===== src/rtl/seg7_pkg.sv =====
// Shared segment/code constants and select-decode helper for the 7-segment
// encoder and its receive-side scan decoder.
package seg7_pkg;

    localparam int unsigned SEG_W  = 7;
    localparam int unsigned CODE_W = 5;

    // Active-low segment patterns, bit0=a .. bit6=g
    localparam logic [SEG_W-1:0] SEG_0     = 7'b1000000;
    localparam logic [SEG_W-1:0] SEG_1     = 7'b1111001;
    localparam logic [SEG_W-1:0] SEG_2     = 7'b0100100;
    localparam logic [SEG_W-1:0] SEG_3     = 7'b0110000;
    localparam logic [SEG_W-1:0] SEG_4     = 7'b0011001;
    localparam logic [SEG_W-1:0] SEG_5     = 7'b0010010;
    localparam logic [SEG_W-1:0] SEG_6     = 7'b0000010;
    localparam logic [SEG_W-1:0] SEG_7     = 7'b1111000;
    localparam logic [SEG_W-1:0] SEG_8     = 7'b0000000;
    localparam logic [SEG_W-1:0] SEG_9     = 7'b0011000;
    localparam logic [SEG_W-1:0] SEG_A     = 7'b0001000;
    localparam logic [SEG_W-1:0] SEG_B     = 7'b0000011;
    localparam logic [SEG_W-1:0] SEG_C     = 7'b1000110;
    localparam logic [SEG_W-1:0] SEG_D     = 7'b0100001;
    localparam logic [SEG_W-1:0] SEG_E     = 7'b0000110;
    localparam logic [SEG_W-1:0] SEG_F     = 7'b0001110;
    localparam logic [SEG_W-1:0] SEG_BLANK = 7'b1111111;

    localparam logic [CODE_W-1:0] CODE_BLANK = 5'h10;
    localparam logic [CODE_W-1:0] CODE_ERR   = 5'h1F;

    typedef struct packed {
        logic       valid;
        logic [2:0] idx;
    } selInfo_t;

    // Index of the single low bit in an 8-bit active-low select; valid only if exactly one is low.
    function automatic selInfo_t onehot_low_idx(input logic [7:0] sel);
        selInfo_t   info;
        logic [3:0] zeros;
        info  = '0;
        zeros = 4'd0;
        for (int unsigned i = 0; i < 8; i++) begin
            if (!sel[i]) begin
                zeros    = zeros + 4'd1;
                info.idx = 3'(i);
            end
        end
        info.valid = (zeros == 4'd1);
        return info;
    endfunction

endpackage


===== src/rtl/seg7_inv_lut.sv =====
// Inverse of the 7-segment encoder LUT: active-low pattern to hex/blank/error code.
module seg7_inv_lut
    import seg7_pkg::*;
(
    input  logic [SEG_W-1:0]  pattern,
    output logic [CODE_W-1:0] code_c
);

    always_comb begin
        code_c = CODE_ERR;
        case (pattern)
            SEG_0:     code_c = 5'h00;
            SEG_1:     code_c = 5'h01;
            SEG_2:     code_c = 5'h02;
            SEG_3:     code_c = 5'h03;
            SEG_4:     code_c = 5'h04;
            SEG_5:     code_c = 5'h05;
            SEG_6:     code_c = 5'h06;
            SEG_7:     code_c = 5'h07;
            SEG_8:     code_c = 5'h08;
            SEG_9:     code_c = 5'h09;
            SEG_A:     code_c = 5'h0A;
            SEG_B:     code_c = 5'h0B;
            SEG_C:     code_c = 5'h0C;
            SEG_D:     code_c = 5'h0D;
            SEG_E:     code_c = 5'h0E;
            SEG_F:     code_c = 5'h0F;
            SEG_BLANK: code_c = CODE_BLANK;
            default:   code_c = CODE_ERR;
        endcase
    end

endmodule


===== src/rtl/seg7_scan_decoder.sv =====
// Recovers per-digit codes from a multiplexed active-low 7-segment bus,
// committing a pattern only after it has been stable for STABLE_CYC samples.
module seg7_scan_decoder
    import seg7_pkg::*;
#(
    parameter int unsigned DIGITS     = 4,
    parameter int unsigned STABLE_CYC = 4
) (
    input  logic                       iCLK,
    input  logic                       iRST,
    input  logic [SEG_W-1:0]           iSEG,
    input  logic [DIGITS-1:0]          iDIG_SEL,
    output logic [CODE_W*DIGITS-1:0]   oDIG,
    output logic [DIGITS-1:0]          oVALID,
    output logic [DIGITS-1:0]          oERR,
    output logic                       oUPD,
    output logic [2:0]                 oUPD_IDX
);

    localparam int unsigned SLOT_W   = (DIGITS > 1) ? $clog2(DIGITS) : 1;
    localparam logic [7:0]  STAB_MAX = 8'(STABLE_CYC);

    logic [SEG_W-1:0]  sSeg, pSeg;
    logic [DIGITS-1:0] sSel, pSel;
    logic [7:0]        stabCnt, cntNext;
    logic [7:0]        selPad;
    selInfo_t          selInfo;
    logic [SLOT_W-1:0] slot;
    logic              pairSame;
    logic              commit;
    logic              codeChanged;
    logic [CODE_W-1:0] decCode;
    logic [CODE_W-1:0] digMem [DIGITS];

    seg7_inv_lut uInvLut (
        .pattern (sSeg),
        .code_c  (decCode)
    );

    // Stability counter and single-shot commit detection on the sampled pair
    always_comb begin
        selPad = '1;
        for (int unsigned i = 0; i < DIGITS; i++) begin
            selPad[i] = sSel[i];
        end
        selInfo  = onehot_low_idx(selPad);
        slot     = SLOT_W'(selInfo.idx);
        pairSame = (sSeg == pSeg) && (sSel == pSel);

        if (!selInfo.valid) begin
            cntNext = 8'd0;
        end else if (!pairSame) begin
            cntNext = 8'd1;
        end else if (stabCnt >= STAB_MAX) begin
            cntNext = STAB_MAX;
        end else begin
            cntNext = stabCnt + 8'd1;
        end

        commit      = (cntNext == STAB_MAX) && (stabCnt != STAB_MAX);
        codeChanged = (digMem[slot] != decCode) || !oVALID[slot];
    end

    always_ff @(posedge iCLK) begin
        if (iRST) begin
            sSeg     <= SEG_BLANK;
            pSeg     <= SEG_BLANK;
            sSel     <= '1;
            pSel     <= '1;
            stabCnt  <= 8'd0;
            oVALID   <= '0;
            oERR     <= '0;
            oUPD     <= 1'b0;
            oUPD_IDX <= 3'd0;
            for (int unsigned i = 0; i < DIGITS; i++) begin
                digMem[i] <= CODE_BLANK;
            end
        end else begin
            sSeg    <= iSEG;
            sSel    <= iDIG_SEL;
            pSeg    <= sSeg;
            pSel    <= sSel;
            stabCnt <= cntNext;
            oUPD    <= 1'b0;
            if (commit) begin
                digMem[slot] <= decCode;
                oVALID[slot] <= 1'b1;
                oERR[slot]   <= (decCode == CODE_ERR);
                if (codeChanged) begin
                    oUPD     <= 1'b1;
                    oUPD_IDX <= selInfo.idx;
                end
            end
        end
    end

    for (genvar k = 0; k < DIGITS; k++) begin : gDigOut
        assign oDIG[CODE_W*k +: CODE_W] = digMem[k];
    end

endmodule


===== config.mk =====
export PLATFORM = asap7
export DESIGN_NAME = seg7_scan_decoder
export DESIGN_NICKNAME = d
export VERILOG_FILES = /design/src/rtl/seg7_pkg.sv /design/src/rtl/seg7_inv_lut.sv /design/src/rtl/seg7_scan_decoder.sv
export SDC_FILE = /design/constraint.sdc
export NUM_CORES = 1
export LEC_CHECK = 0
export ABC_AREA = 1
export CAP_MARGIN = 20
export CORE_ASPECT_RATIO = 0.8
export CORE_MARGIN = 1
export CORE_UTILIZATION = 63
export CORNER = BC
export CTS_CLUSTER_DIAMETER = 5
export DETAILED_ROUTE_END_ITERATION = 16
export DONT_BUFFER_PORTS = 1
export PLACE_DENSITY_LB_ADDON = 0.08
export SLEW_MARGIN = 40
export SYNTH_ARGS = -nofsm -noshare
export SYNTH_HDL_FRONTEND = slang
export SYNTH_SLANG_ARGS = --single-unit

===== constraint.sdc =====
# times in ps, capacitances in fF
create_clock -name iCLK -period 275 [get_ports iCLK]
set_clock_uncertainty 5 [all_clocks]
set_input_delay 55 -clock iCLK [delete_from_list [all_inputs] [get_ports iCLK]]
set_output_delay 55 -clock iCLK [all_outputs]
set_load 2 [all_outputs]

-- After elaboration in Yosys (flattened, before gate mapping)
Memory sizes are Yosys's and may differ from the RTL's.
Index checks and enable logic that the tools add are counted.
- register bits: 42
- memory bits (writable): 20
- input port bits: 13
- output and inout bits: 32
- logic and storage cells: 76
- memories kept: 1
- memories (memory ; depth ; width ; read ports ; clocked after Yosys merged registers in ; write ports ; line ; source):
    digMem ; 4 ; 5 ; 5 ; 0 ; 4 ; seg7_scan_decoder.sv:33 ; logic [CODE_W-1:0] digMem [DIGITS];
- add/subtract/negate cells: 4
- magnitude comparators: 3
- equality and inequality tests: 23
- muxes and demuxes: 25
- bitwise logic cells: 2
- reduce and logical (&&, ||, !) cells: 9
- operators with widths (operator ; count):
    $pmux 5 s17 ; 1
    $eq 7x7->1 const B ; 5
    $mux 8 ; 3
    $eq 7x5->1 const B ; 3
    $eq 7x6->1 const B ; 3
    $eq 7x2->1 const B ; 2
    $eq 7x4->1 const B ; 2
    $add 4x1->4 const B ; 3
    $mux 4 ; 3
    $mux 1 ; 11
    $add 8x1->8 const B ; 1
    $eq 8x3->1 const B ; 1
    $ge 8x3->1 const B ; 1
    $ne 8x3->1 const B ; 1
    $eq 7x3->1 const B ; 1
    $eq 7x7->1 ; 1
    $logic_not 7->1 ; 1
    $mux 3 ; 2
    $eq 5x5->1 const B ; 1
    $mux 5 ; 1
    $ne 5x5->1 ; 1
    $reduce_or 5->1 ; 1
    $bwmux 4 ; 1
    $eq 4x1->1 const B ; 1
    other kinds (13) ; 15

-- Logic depth before layout (Yosys ltp)
Gate-level depths: netlist of run 1.
- depth in word-level cells: 16
- gate-level depth with buffers: 16
- depth with buffers taken out: 15

-- Cells and area by module
A second synthesis of run 1 with hierarchy kept.
- cells, all modules: 401
- area, all modules: 49.791 um^2
- modules (own cells, without submodules) (module ; instances ; cells each ; area an instance (um^2) ; seq. area each (um^2)):
    seg7_scan_decoder ; 1 ; 319 ; 40.955 ; 16.330
    seg7_inv_lut ; 1 ; 82 ; 8.835 ; 0.000

-- Worst setup path before layout of run 1
Ideal clock, no wire load.
- path type: reg2reg
- from: reg sSeg[1]
- to: reg oUPD_IDX[1]
- setup time: 15.4 ps
- arrival time: 229.6 ps
- required time: 254.6 ps
- slack: 25.0 ps
- cell stages (with the launch flop): 15
- buffers on the path: 1
- clock period less this slack: 250.0 ps
- cells stage by stage: DFFHQNx1 > BUFx12f > NAND2x2 > NOR2x2 > NAND2x2 > NAND2x2 > NOR2x2 > INVx2 > NOR2x1 > OAI21x1 > XOR2x2 > NAND3x2 > OAI21x1 > AND2x4 > NOR2x2
- longest elaborated chain between the ends: 7
- elaborated cells on any way between the ends: 27
- those cells by class: eq/ne: 19; mux: 3; reduce/logical: 5
- RTL lines (item ; line ; source):
    start: declaration ; seg7_scan_decoder.sv:23 ; logic [SEG_W-1:0] sSeg, pSeg;
    start signal: assignment ; seg7_scan_decoder.sv:79 ; sSeg <= iSEG;
    $eq 7x7->1 ; seg7_scan_decoder.sv:48 ; pairSame = (sSeg == pSeg) && (sSel == pSel);
    $logic_and 1x1->1 ; seg7_scan_decoder.sv:48 ;
    $mux 8 ; seg7_scan_decoder.sv:52 ; end else if (!pairSame) begin
    $mux 8 ; seg7_scan_decoder.sv:50 ; if (!selInfo.valid) begin
    $eq 8x3->1 ; seg7_scan_decoder.sv:60 ; commit = (cntNext == STAB_MAX) && (stabCnt != STAB_MAX);
    $logic_and 1x1->1 ; seg7_scan_decoder.sv:60 ;
    $reduce_and 2->1 (no source line) * ; n/a ;
    end signal: assignment ; seg7_scan_decoder.sv:91 ; oUPD_IDX <= selInfo.idx;
    end: declaration ; seg7_scan_decoder.sv:17 ; output logic [2:0] oUPD_IDX
Mark *: on every way between the ends. The rest lies on a longest branch, timed or not.
A chain may end at the register's enable or synchronous reset.

==> run_results.csv, run 1 <==
group,metric,value,unit
clocking,cts_tree,"built",
synth,synth-adder-area-share,0,%
floorplan,ios,45,
synth,synth.area.top_cells,"DFFHQNx1 (35%), NAND2x1 (7.5%), INVx1 (5.0%), NOR2x1 (4.5%), NAND2x2 (4.4%)",
timing,setup_viol,0,
pwr,finalPower,0.5953,mW
drt,first_pass_iters,4,
placed_design,io_buffer_count,0,
synth,synth_xor_area_share,5.906,%
synth,avgSynthCellArea,0.1296,um^2
cells_and_area,n_antenna_cell,0,
synth,synthesis.area,46.66,um^2
cells_and_area,fin_util,71.17,%
flow_run,cap_violations,0,
drt,via_per_inst,6.576,
floorplan,dieHeight,9.697,um
clocking,cts_buffer_depth,2,
setup_path,critPathMostFrequentCell,"NAND2x2",
floorplan,die_x,11.62,um
status,outcome,"completed",
placed_design,gp_congestion,0.5834,
setup_path,ff2ff_path_depth,10,
clocking,cts_htree_levels,2,
timing,period_needed,268.1,ps
floorplan,core,72.26,um^2
placed_design,place_area,47.79,um^2
synth,synth_top_area_share,35.00,%
synth,yosys-top-cells-count,"DFFHQNx1 (56), INVx1 (53), NAND2x1 (40)",
drt,wl,773,um
timing,fin_ws,6.908,ps
global_route,first_global_vias,2607,
setup_path,crit_path_start_kind,"register",
setup_path,critPathMaxStageDelay,61,ps
global_route,grt_max_degree,21,
setup_path,critPathKind,"register to register",
clocking,numCtsBuffers,5,
synth,ys_seq_area_share,35.00,%
global_route,grt_usage,8.034,%
setup_path,regToRegSetupSlack,7,ps
setup_path,crit_required,308,ps
synth,synthArstFlopShare,0,%
cells_and_area,fillCellCount,386,
floorplan,dieArea,112.7,um^2
floorplan,initial_core_util,64.57,%
timing,min_period_over_period,97.49,%
cells_and_area,post-route-cell-area,51.42,um^2
placed_design,pre_cts_ws,2.967,ps
global_route,grt_pass1_wl,1.183,mm
clocking,cts_root_buf,"BUFx2",
floorplan,fp-row-count,28,
drt,drt-wirelength-per-cell,1.706,um
setup_path,timing.rr.start,"sSeg[5]",
timing,rsz0062_at_grt,"no",
drt,drt_iter0_markers,62,
cells_and_area,syn2layout_area_growth,10.22,%
synth,yosysMostFrequentCell,"DFFHQNx1",
global_route,overflow,0,
synth,synth-main-ff-cell,"DFFHQNx1",
setup_path,slowest_stage,"DFFHQNx2",
synth,yosysUniqueCellTypes,37,
synth,yosysWarnings,1,
timing,slew_headroom,79.02,%
clocking,clock_latency,47,ps
setup_path,path_cells,"BUFx3 -> XNOR2x2 -> AND3x1 -> AND4x1 -> NAND2x1 -> NOR2x1 -> AND2x4 -> NAND2x2 -> NAND2x2 -> OA21x2",
setup_path,cp-end-kind,"register",
setup_path,crit_fanout,7,
drt,drcViolationCount,0,
synth,synth-compound-area-share,15.66,%
pwr,peakVddDrop,3554,uV
setup_path,r2r-end,"digMem[3][4]",
pwr,p_leak,34.34,nW
clocking,clk_pin_slew,44,ps
synth,synth.largest_area_cell,"DFFHQNx1",
drt,num_vias,2979,
synth,synth_comb_area_leader,"simple AND/OR/NAND/NOR gates",
cells_and_area,multi_input_area,25.85,um^2
drt,antenna_left,0,
worst_hold_path,holdPathStages,1,
timing,worstMarginPinSlew,67.15,ps
cells_and_area,regArea,16.36,um^2
timing,finalMaxSlewViolations,0,
placed_design,hpwl,576.7,um
setup_path,cp-endpoint,"digMem[3][4]",
pwr,power_density,11580,mW/mm^2
setup_path,startpoint,"sSeg[5]",
cells_and_area,final_net_count,409,
synth,yosys.area_share.simple,33.13,%
clocking,cts_sinks,56,
cells_and_area,layout-drive-gt1-share,36.78,%
setup_path,critPathArrivalTime,301,ps
synth,ys_ff_latch,56,
worst_hold_path,min-delay-path-class,"input pin to register",
synth,syn-num-nets,373,
timing,hold_viol,0,
timing,fmaxAchievable,3730,MHz
timing,totalNegativeSetupSlack,0,ps
synth,netlist_instances,360,
-- cell type report --
type                            instances  area share [%]
Clock inverter                          3          0.7372
Tap cell                               56           3.176
Tie cell                                1         0.08506
Timing Repair Buffer                   44           7.513
Sequential cell                        56           31.81
Clock buffer                            5          0.7088
Multi-Input combinational cell        226           50.27
Inverter                               62           5.699
-- how the worst min path moves through the flow --
stage / start / end / slack, ps
5_1_grt: iRST / sSeg[3] / 0.9
3_5_place_dp: oERR[1] / oERR[1] / 30
4_1_cts: iSEG[1] / sSeg[1] / 0.8
6_report: iRST / sSel[1] / 3
3_3_place_gp: oERR[1] / oERR[1] / 29
2_1_floorplan: oERR[1] / oERR[1] / 28
-- sequential cells by signal, summed over array words and instances, names as in the netlist --
register and count:
digMem 20, pSeg 7, sSeg 7, oERR 4
oVALID 4, pSel 4, sSel 4, stabCnt 3
oUPD_IDX 2, oUPD 1
-- power by group --
group / switching (mW) / internal [mW]
Sequential: 0.00519 / 0.311
Combinational: 0.0649 / 0.0563
Clock: 0.118 / 0.0394
-- per-stage QoR --
step                      hold slack [ps]  cells
after floorplan                     28.41    360
after global placement              29.34    414
after detailed placement            29.79    414
after CTS                          0.8018    425
after global routing               0.9434    453
final                               2.958    453
-- layout by cell type, fill, tap and decap left out, types with 3 or more instances in the layout --
cell and instances:
DFFHQNx1 54, INVx1 53, NAND2x1 39, NOR2x1 24, BUFx2 24, BUFx3 20
AO21x1 18, NAND2x2 16, AND2x2 15, NOR2x2 13, OR2x2 12, AO22x1 11
XNOR2x2 10, OAI21x1 10, AND3x1 8, AO32x1 8, AOI21x1 6, XOR2x2 5
INVx2 5, AND2x4 5, BUFx6f 5, OAI22x1 4, AND4x1 3, AOI22x1 3
NAND3x1 3
-- critical path, delay by kind of cell, from the launching register on --
kind | cells | cell delay (ps)
and+or+nand+nor | 7 | 130
DFF | 1 | 61
AOI/OAI and AO/OA | 1 | 21
buffers and inverters | 1 | 20
xor gates and xnor gates | 1 | 20
-- layer usage --
layer / vias to the layer above / track usage [%] / routed length, um
M7: - / 0 / 0
M6: 0 / 0 / 0
M5: 0 / 1.961 / 22
M4: 31 / 2.550 / 100
M3: 168 / 14.51 / 343
M2: 1583 / 20.36 / 306
M1: 1197 / - / -
-- cells by family (layout without fill, tap and decap cells) --
kind of cell | Yosys count | after routing
simple gates | 144 | 145
buf+inv | 78 | 114
compound gates | 64 | 64
flops | 56 | 56
xor+xnor | 17 | 17
other cells | 1 | 1
-- what timing repair did --
action	4_1_cts	5_1_grt
hold endpoints to repair	5	11
setup endpoints to repair	1	8
cloned	0	1
setup buffers	0	11
resized for setup	2	5
pin swaps	0	8
hold buffers	3	16
No activity file was read; power rests on OpenSTA's default activity.
==> inputs of run 2 (changes only) <==
--- a/config.mk
+++ b/config.mk
@@ -7,9 +7,11 @@
 export LEC_CHECK = 0
 export ABC_AREA = 1
 export CAP_MARGIN = 20
+export CELL_PAD_IN_SITES_DETAIL_PLACEMENT = 1
+export CELL_PAD_IN_SITES_GLOBAL_PLACEMENT = 1
 export CORE_ASPECT_RATIO = 0.8
 export CORE_MARGIN = 1
-export CORE_UTILIZATION = 63
+export CORE_UTILIZATION = 50
 export CORNER = BC
 export CTS_CLUSTER_DIAMETER = 5
 export DETAILED_ROUTE_END_ITERATION = 16
==> run 2 against run 1 <==
Net effect:
- cell count down 4.0%
- critical path type unchanged
- core utilization down 16 points
- register-to-register slack about the same
- via count down 5.8%
==> run_results.csv, run 2 (synthesized netlist as in run 1, its figures left out) <==
group,metric,value,unit
floorplan,ios,45,
cells_and_area,regArea,16.36,um^2
cells_and_area,n_antenna_cell,0,
placed_design,pre_cts_ws,-2.794,ps
clocking,clk_pin_slew,27,ps
cells_and_area,final_cell_mix,"DFFHQNx1 (54), INVx1 (53), NAND2x1 (40), NOR2x1 (24), AO21x1 (18)",
setup_path,path_buf_inv,1,
drt,drt_iter0_markers,65,
global_route,grt_usage,7.925,%
cells_and_area,largest_register,"digMem",
drt,num_vias,2805,
cells_and_area,syn2layout_area_growth,6.031,%
setup_path,cp-endpoint,"digMem[3][0]",
timing,min_period_over_period,97.67,%
setup_path,crit_family,"simple AND/OR/NAND/NOR gates",
setup_path,critPathMaxStageDelay,60,ps
drt,wl_m4,72,um
floorplan,fp-row-count,31,
global_route,first_global_vias,2775,
timing,worstMarginPinSlew,67.54,ps
setup_path,critPathArrivalTime,310,ps
cells_and_area,final_net_count,385,
setup_path,startpoint,"sSeg[6]",
cells_and_area,layout_commonest_cell,"DFFHQNx1",
timing,setup_viol,0,
timing,fmaxAchievable,3723,MHz
cells_and_area,final_cell_count_no_fill,435,
placed_design,hpwl,683.7,um
setup_path,regToRegSetupSlack,6,ps
drt,drt-wirelength-per-cell,1.982,um
pwr,p_leak,32.39,nW
clocking,cts_sinks,56,
clocking,clock_latency,47,ps
setup_path,critPathKind,"register to register",
worst_hold_path,min-delay-path-class,"input pin to register",
global_route,overflow,0,
timing,finalMaxSlewViolations,0,
floorplan,core,89.94,um^2
placed_design,gp_congestion,0.5869,
drt,drcViolationCount,0,
drt,wl_m3,374,um
setup_path,slowest_stage,"DFFHQNx2",
clocking,cts_root_buf,"BUFx4",
setup_path,timing.rr.start,"sSeg[6]",
setup_path,crit_fanout,10,
setup_path,r2r-end,"digMem[3][0]",
drt,wl,862,um
floorplan,die_x,12.80,um
cells_and_area,largest_reg_flops,20,
drt,antenna_left,0,
floorplan,dieArea,136.2,um^2
pwr,peakVddDrop,3654,uV
cells_and_area,multi_input_area,25.52,um^2
cells_and_area,reg_top3,"digMem x20, pSeg x7, sSeg x7",
drt,via_per_inst,6.448,
setup_path,cp_num_cells,11,
setup_path,cp-end-kind,"register",
flow_run,cap_violations,0,
drt,first_pass_iters,2,
setup_path,crit_path_start_kind,"register",
clocking,cts_tree,"built",
timing,slew_headroom,78.89,%
placed_design,dpl.cell_count,418,
status,outcome,"completed",
clocking,cts_htree_levels,2,
global_route,grt_max_degree,21,
timing,fin_ws,6.416,ps
global_route,grt_pass1_wl,1.369,mm
clocking,numCtsBuffers,5,
pwr,power_density,12200,mW/mm^2
setup_path,path_cells,"BUFx3 -> XNOR2x2 -> AND3x1 -> AND4x1 -> NAND2x1 -> NOR2x1 -> AND2x4 -> NAND2x2 -> NAND2x2 -> NOR2x1 -> AO21x1",
timing,hold_viol,0,
setup_path,crit_required,317,ps
drt,wl_m2,388,um
floorplan,initial_core_util,51.87,%
cells_and_area,fillCellCount,633,
cells_and_area,layout-drive-gt1-share,32.17,%
clocking,cts_buffer_depth,2,
setup_path,ff2ff_path_depth,11,
placed_design,io_buffer_count,0,
floorplan,dieHeight,10.64,um
timing,period_needed,268.6,ps
[run 2: final cells by class]
| type | instances | area share, % |
|---|---|---|
| sequential | 56 | 33.07 |
| multi-input combinational | 225 | 51.58 |
| tap | 62 | 3.655 |
| clock inverter | 3 | 0.7663 |
| tie | 1 | 0.08842 |
| inverter | 62 | 5.924 |
| clock buffer | 5 | 1.032 |
| timing repair buffer | 21 | 3.890 |
[run 2: worst min-delay path by stage]
stage,from,end,cells past startpoint
after CTS,iRST,oUPD,1
final,iSEG[4],sSeg[4],1
after global placement,oERR[1],oERR[1],1
after floorplan,oERR[1],oERR[1],1
after detailed placement,oERR[1],oERR[1],1
after global routing,iDIG_SEL[0],sSel[0],1
[run 2: metrics by stage]
step / power [mW] / util, % / cell area, um^2 / hold slack, ps / TNS [ps]
3_3_place_gp: 0.4343 / 53.14 / 47.79 / 29.56 / 0
2_1_floorplan: 0.4300 / - / 46.66 / 28.41 / 0
6_report: 0.6034 / 55.00 / 49.47 / 2.629 / 0
5_1_grt: 0.6185 / 55.00 / 49.47 / 0.5586 / -0.2883
4_1_cts: 0.6035 / 54.24 / 48.78 / 0.06840 / 0
3_5_place_dp: 0.4353 / 53.14 / 47.79 / 29.57 / -2.794
[run 2: timing repair]
action                                  in CTS  in global routing
endpoints found under the hold margin        2                  3
endpoints found under the setup margin       1                  2
resized for setup                            2                  1
setup buffers                                0                  5
hold buffers                                 1                  3
pin swaps                                    0                  3
[run 2: where the power goes]
group	internal, mW	switching [mW]
Sequential	0.310	0.00568
Combinational	0.0491	0.0628
Clock	0.0565	0.120
Total	0.415	0.188
[run 2: routing by layer]
| layer | track usage [%] | up-vias | share of wire, % |
|---|---|---|---|
| M3 | 14.32 | 116 | 43 |
| M2 | 20.08 | 1517 | 45 |
| M5 | 1.735 | 0 | 3.1 |
| M4 | 2.473 | 25 | 8.4 |
| M1 | - | 1147 | - |
| M7 | 0 | - | 0 |
| M6 | 0 | 0 | 0 |
==> inputs of run 3 (changes only) <==
--- a/config.mk
+++ b/config.mk
@@ -7,11 +7,11 @@
 export LEC_CHECK = 0
 export ABC_AREA = 1
 export CAP_MARGIN = 20
-export CELL_PAD_IN_SITES_DETAIL_PLACEMENT = 1
-export CELL_PAD_IN_SITES_GLOBAL_PLACEMENT = 1
+export CELL_PAD_IN_SITES_DETAIL_PLACEMENT = 0
+export CELL_PAD_IN_SITES_GLOBAL_PLACEMENT = 2
 export CORE_ASPECT_RATIO = 0.8
 export CORE_MARGIN = 1
-export CORE_UTILIZATION = 50
+export CORE_UTILIZATION = 41
 export CORNER = BC
 export CTS_CLUSTER_DIAMETER = 5
 export DETAILED_ROUTE_END_ITERATION = 16
==> run 3 against run 2 <==
Net effect:
- sequential power hardly changed
- register-to-register slack gained 5 ps
- design area decreased by 0.38%
- cell count grew 0.69%
- via count decreased by 4.6%
- combinational power about the same
==> run_results.csv, run 3 (synthesized netlist as in run 1, its figures left out) <==
group,metric,value,unit
cells_and_area,largest_register,"digMem",
clocking,cts_root_buf,"BUFx4",
cells_and_area,post-route-cell-area,49.28,um^2
timing,worstMarginPinSlew,68.94,ps
pwr,power_density,12200,mW/mm^2
global_route,grt_max_degree,21,
timing,rsz0062_at_grt,"no",
floorplan,ios,45,
timing,min_period_over_period,95.77,%
cells_and_area,largest_reg_flops,20,
floorplan,dieArea,160.7,um^2
cells_and_area,reg_top3,"digMem x20, pSeg x7, sSeg x7",
setup_path,cp-end-kind,"register",
setup_path,crit_required,308,ps
pwr,p_int,0.4139,mW
drt,antenna_left,0,
pwr,power_switching,0.1871,mW
cells_and_area,syn2layout_area_growth,5.625,%
clocking,numCtsBuffers,5,
cells_and_area,final_cell_count_no_fill,438,
pwr,pwr-share-comb,18.1,%
clocking,clk_pin_slew,26,ps
clocking,clock_latency,48,ps
clocking,cts_sinks,56,
drt,drt_iter0_markers,27,
setup_path,critPathKind,"register to register",
floorplan,core,112.3,um^2
cells_and_area,final_cell_mix,"DFFHQNx1 (54), INVx1 (53), NAND2x1 (40), NOR2x1 (24), AO21x1 (18)",
placed_design,place_area,48.29,um^2
global_route,grt_usage,6.578,%
global_route,first_global_vias,2631,
worst_hold_path,min-delay-path-class,"input pin to register",
setup_path,regToRegSetupSlack,12,ps
setup_path,critPathArrivalTime,297,ps
pwr,sw_frac_of_total,31.13,%
placed_design,io_buffer_count,0,
pwr,p_seq_share,52.5,%
clocking,cts_tree,"built",
setup_path,slowest_stage,"DFFHQNx1",
timing,fmaxAchievable,3797,MHz
timing,period_needed,263.4,ps
clocking,cts_htree_levels,2,
pwr,pwr-share-clk,29.4,%
pwr,p_leak,32.10,nW
global_route,overflow,0,
drt,num_vias,2676,
cells_and_area,layout_commonest_cell,"DFFHQNx1",
drt,drcViolationCount,0,
cells_and_area,final_net_count,380,
timing,hold_ws,2.412,ps
floorplan,dieHeight,11.54,um
pwr,finalPower,0.6010,mW
timing,slew_headroom,78.46,%
drt,via_per_inst,6.110,
drt,drt-wirelength-per-cell,1.906,um
status,outcome,"completed",
pwr,peakVddDrop,3128,uV
drt,first_pass_iters,4,
timing,hold_viol,0,
floorplan,fp-row-count,35,
setup_path,critPathMaxStageDelay,39,ps
placed_design,hpwl,665.8,um
floorplan,initial_core_util,41.56,%
timing,totalNegativeSetupSlack,0,ps
setup_path,crit_fanout,6,
setup_path,path_cells,"BUFx3 -> INVx4 -> NAND2x2 -> NOR2x2 -> NAND2x2 -> NAND2x2 -> NOR2x2 -> INVx2 -> NOR2x1 -> OAI21x1 -> XOR2x2 -> NAND3x2 -> OAI21x1 -> AND2x4 -> NOR2x2",
cells_and_area,fillCellCount,592,
cells_and_area,layout-drive-gt1-share,31.25,%
floorplan,die_x,13.93,um
timing,finalMaxSlewViolations,0,
placed_design,dpl.cell_count,429,
global_route,grt_pass1_wl,1.333,mm
flow_run,cap_violations,0,
timing,setup_viol,0,
drt,wl,835,um
cells_and_area,n_antenna_cell,0,
placed_design,gp_congestion,0.5429,
clocking,cts_buffer_depth,2,
setup_path,crit_path_start_kind,"register",
[run 3: area by class of cell]
type	instances	area, um^2	area share [%]
clock buffer	5	0.5103	1.036
inverter	62	2.931	5.947
multi-input combinational	225	25.52	51.78
tie	1	0.04374	0.08876
tap	70	2.041	4.142
clock inverter	3	0.3791	0.7692
timing repair buffer	16	1.502	3.047
sequential	56	16.36	33.20
[run 3: final timing paths]
kind | start | depth (start not counted) | end
setup / recovery | sSeg[3] | 15 | oUPD_IDX[1]
hold / removal | iSEG[6] | 1 | sSeg[6]
setup reg to reg | sSeg[3] | 15 | oUPD_IDX[1]
hold reg to reg | oERR[1] | 1 | oERR[1]
[run 3: metrics by stage]
stage / worst slack, ps / utilization [%]
after floorplan: 25.02 / -
after global placement: 4.593 / 43.01
after detailed placement: 0.4997 / 43.01
after CTS: 1.313 / 43.87
after global routing: 0.7079 / 43.90
final: 11.62 / 43.90
[run 3: metal layers]
metal / global-route usage [%] / vias to the layer above / routed length (um)
M7: 0 / - / 0
M6: 0 / 0 / 0
M5: 1.837 / 0 / 29
M4: 2.351 / 27 / 51
M3: 11.28 / 91 / 337
M2: 16.88 / 1420 / 416
M1: - / 1138 / -
[run 3: what timing repair did]
item	CTS	global route
setup endpoints to repair	0	2
endpoints found under the hold margin	3	0
setup buffers	0	0
hold buffers	1	0
gates resized for setup	0	2
[run 3: power by group through the flow]
stage	combinational (mW)	clock, mW	sequential [mW]
2_1_floorplan	0.104	0	0.326
3_3_place_gp	0.109	0	0.328
3_5_place_dp	0.109	0	0.328
4_1_cts	0.110	0.180	0.316
5_1_grt	0.114	0.188	0.316
6_report	0.109	0.177	0.316
[run 3: critical path: cells and delay by family (launching register included)]
family          cells  cell delay (ps)
compound gates      2               29
xor+xnor            1               28
buf+inv             3               39
flops               1               39
simple gates        9              110
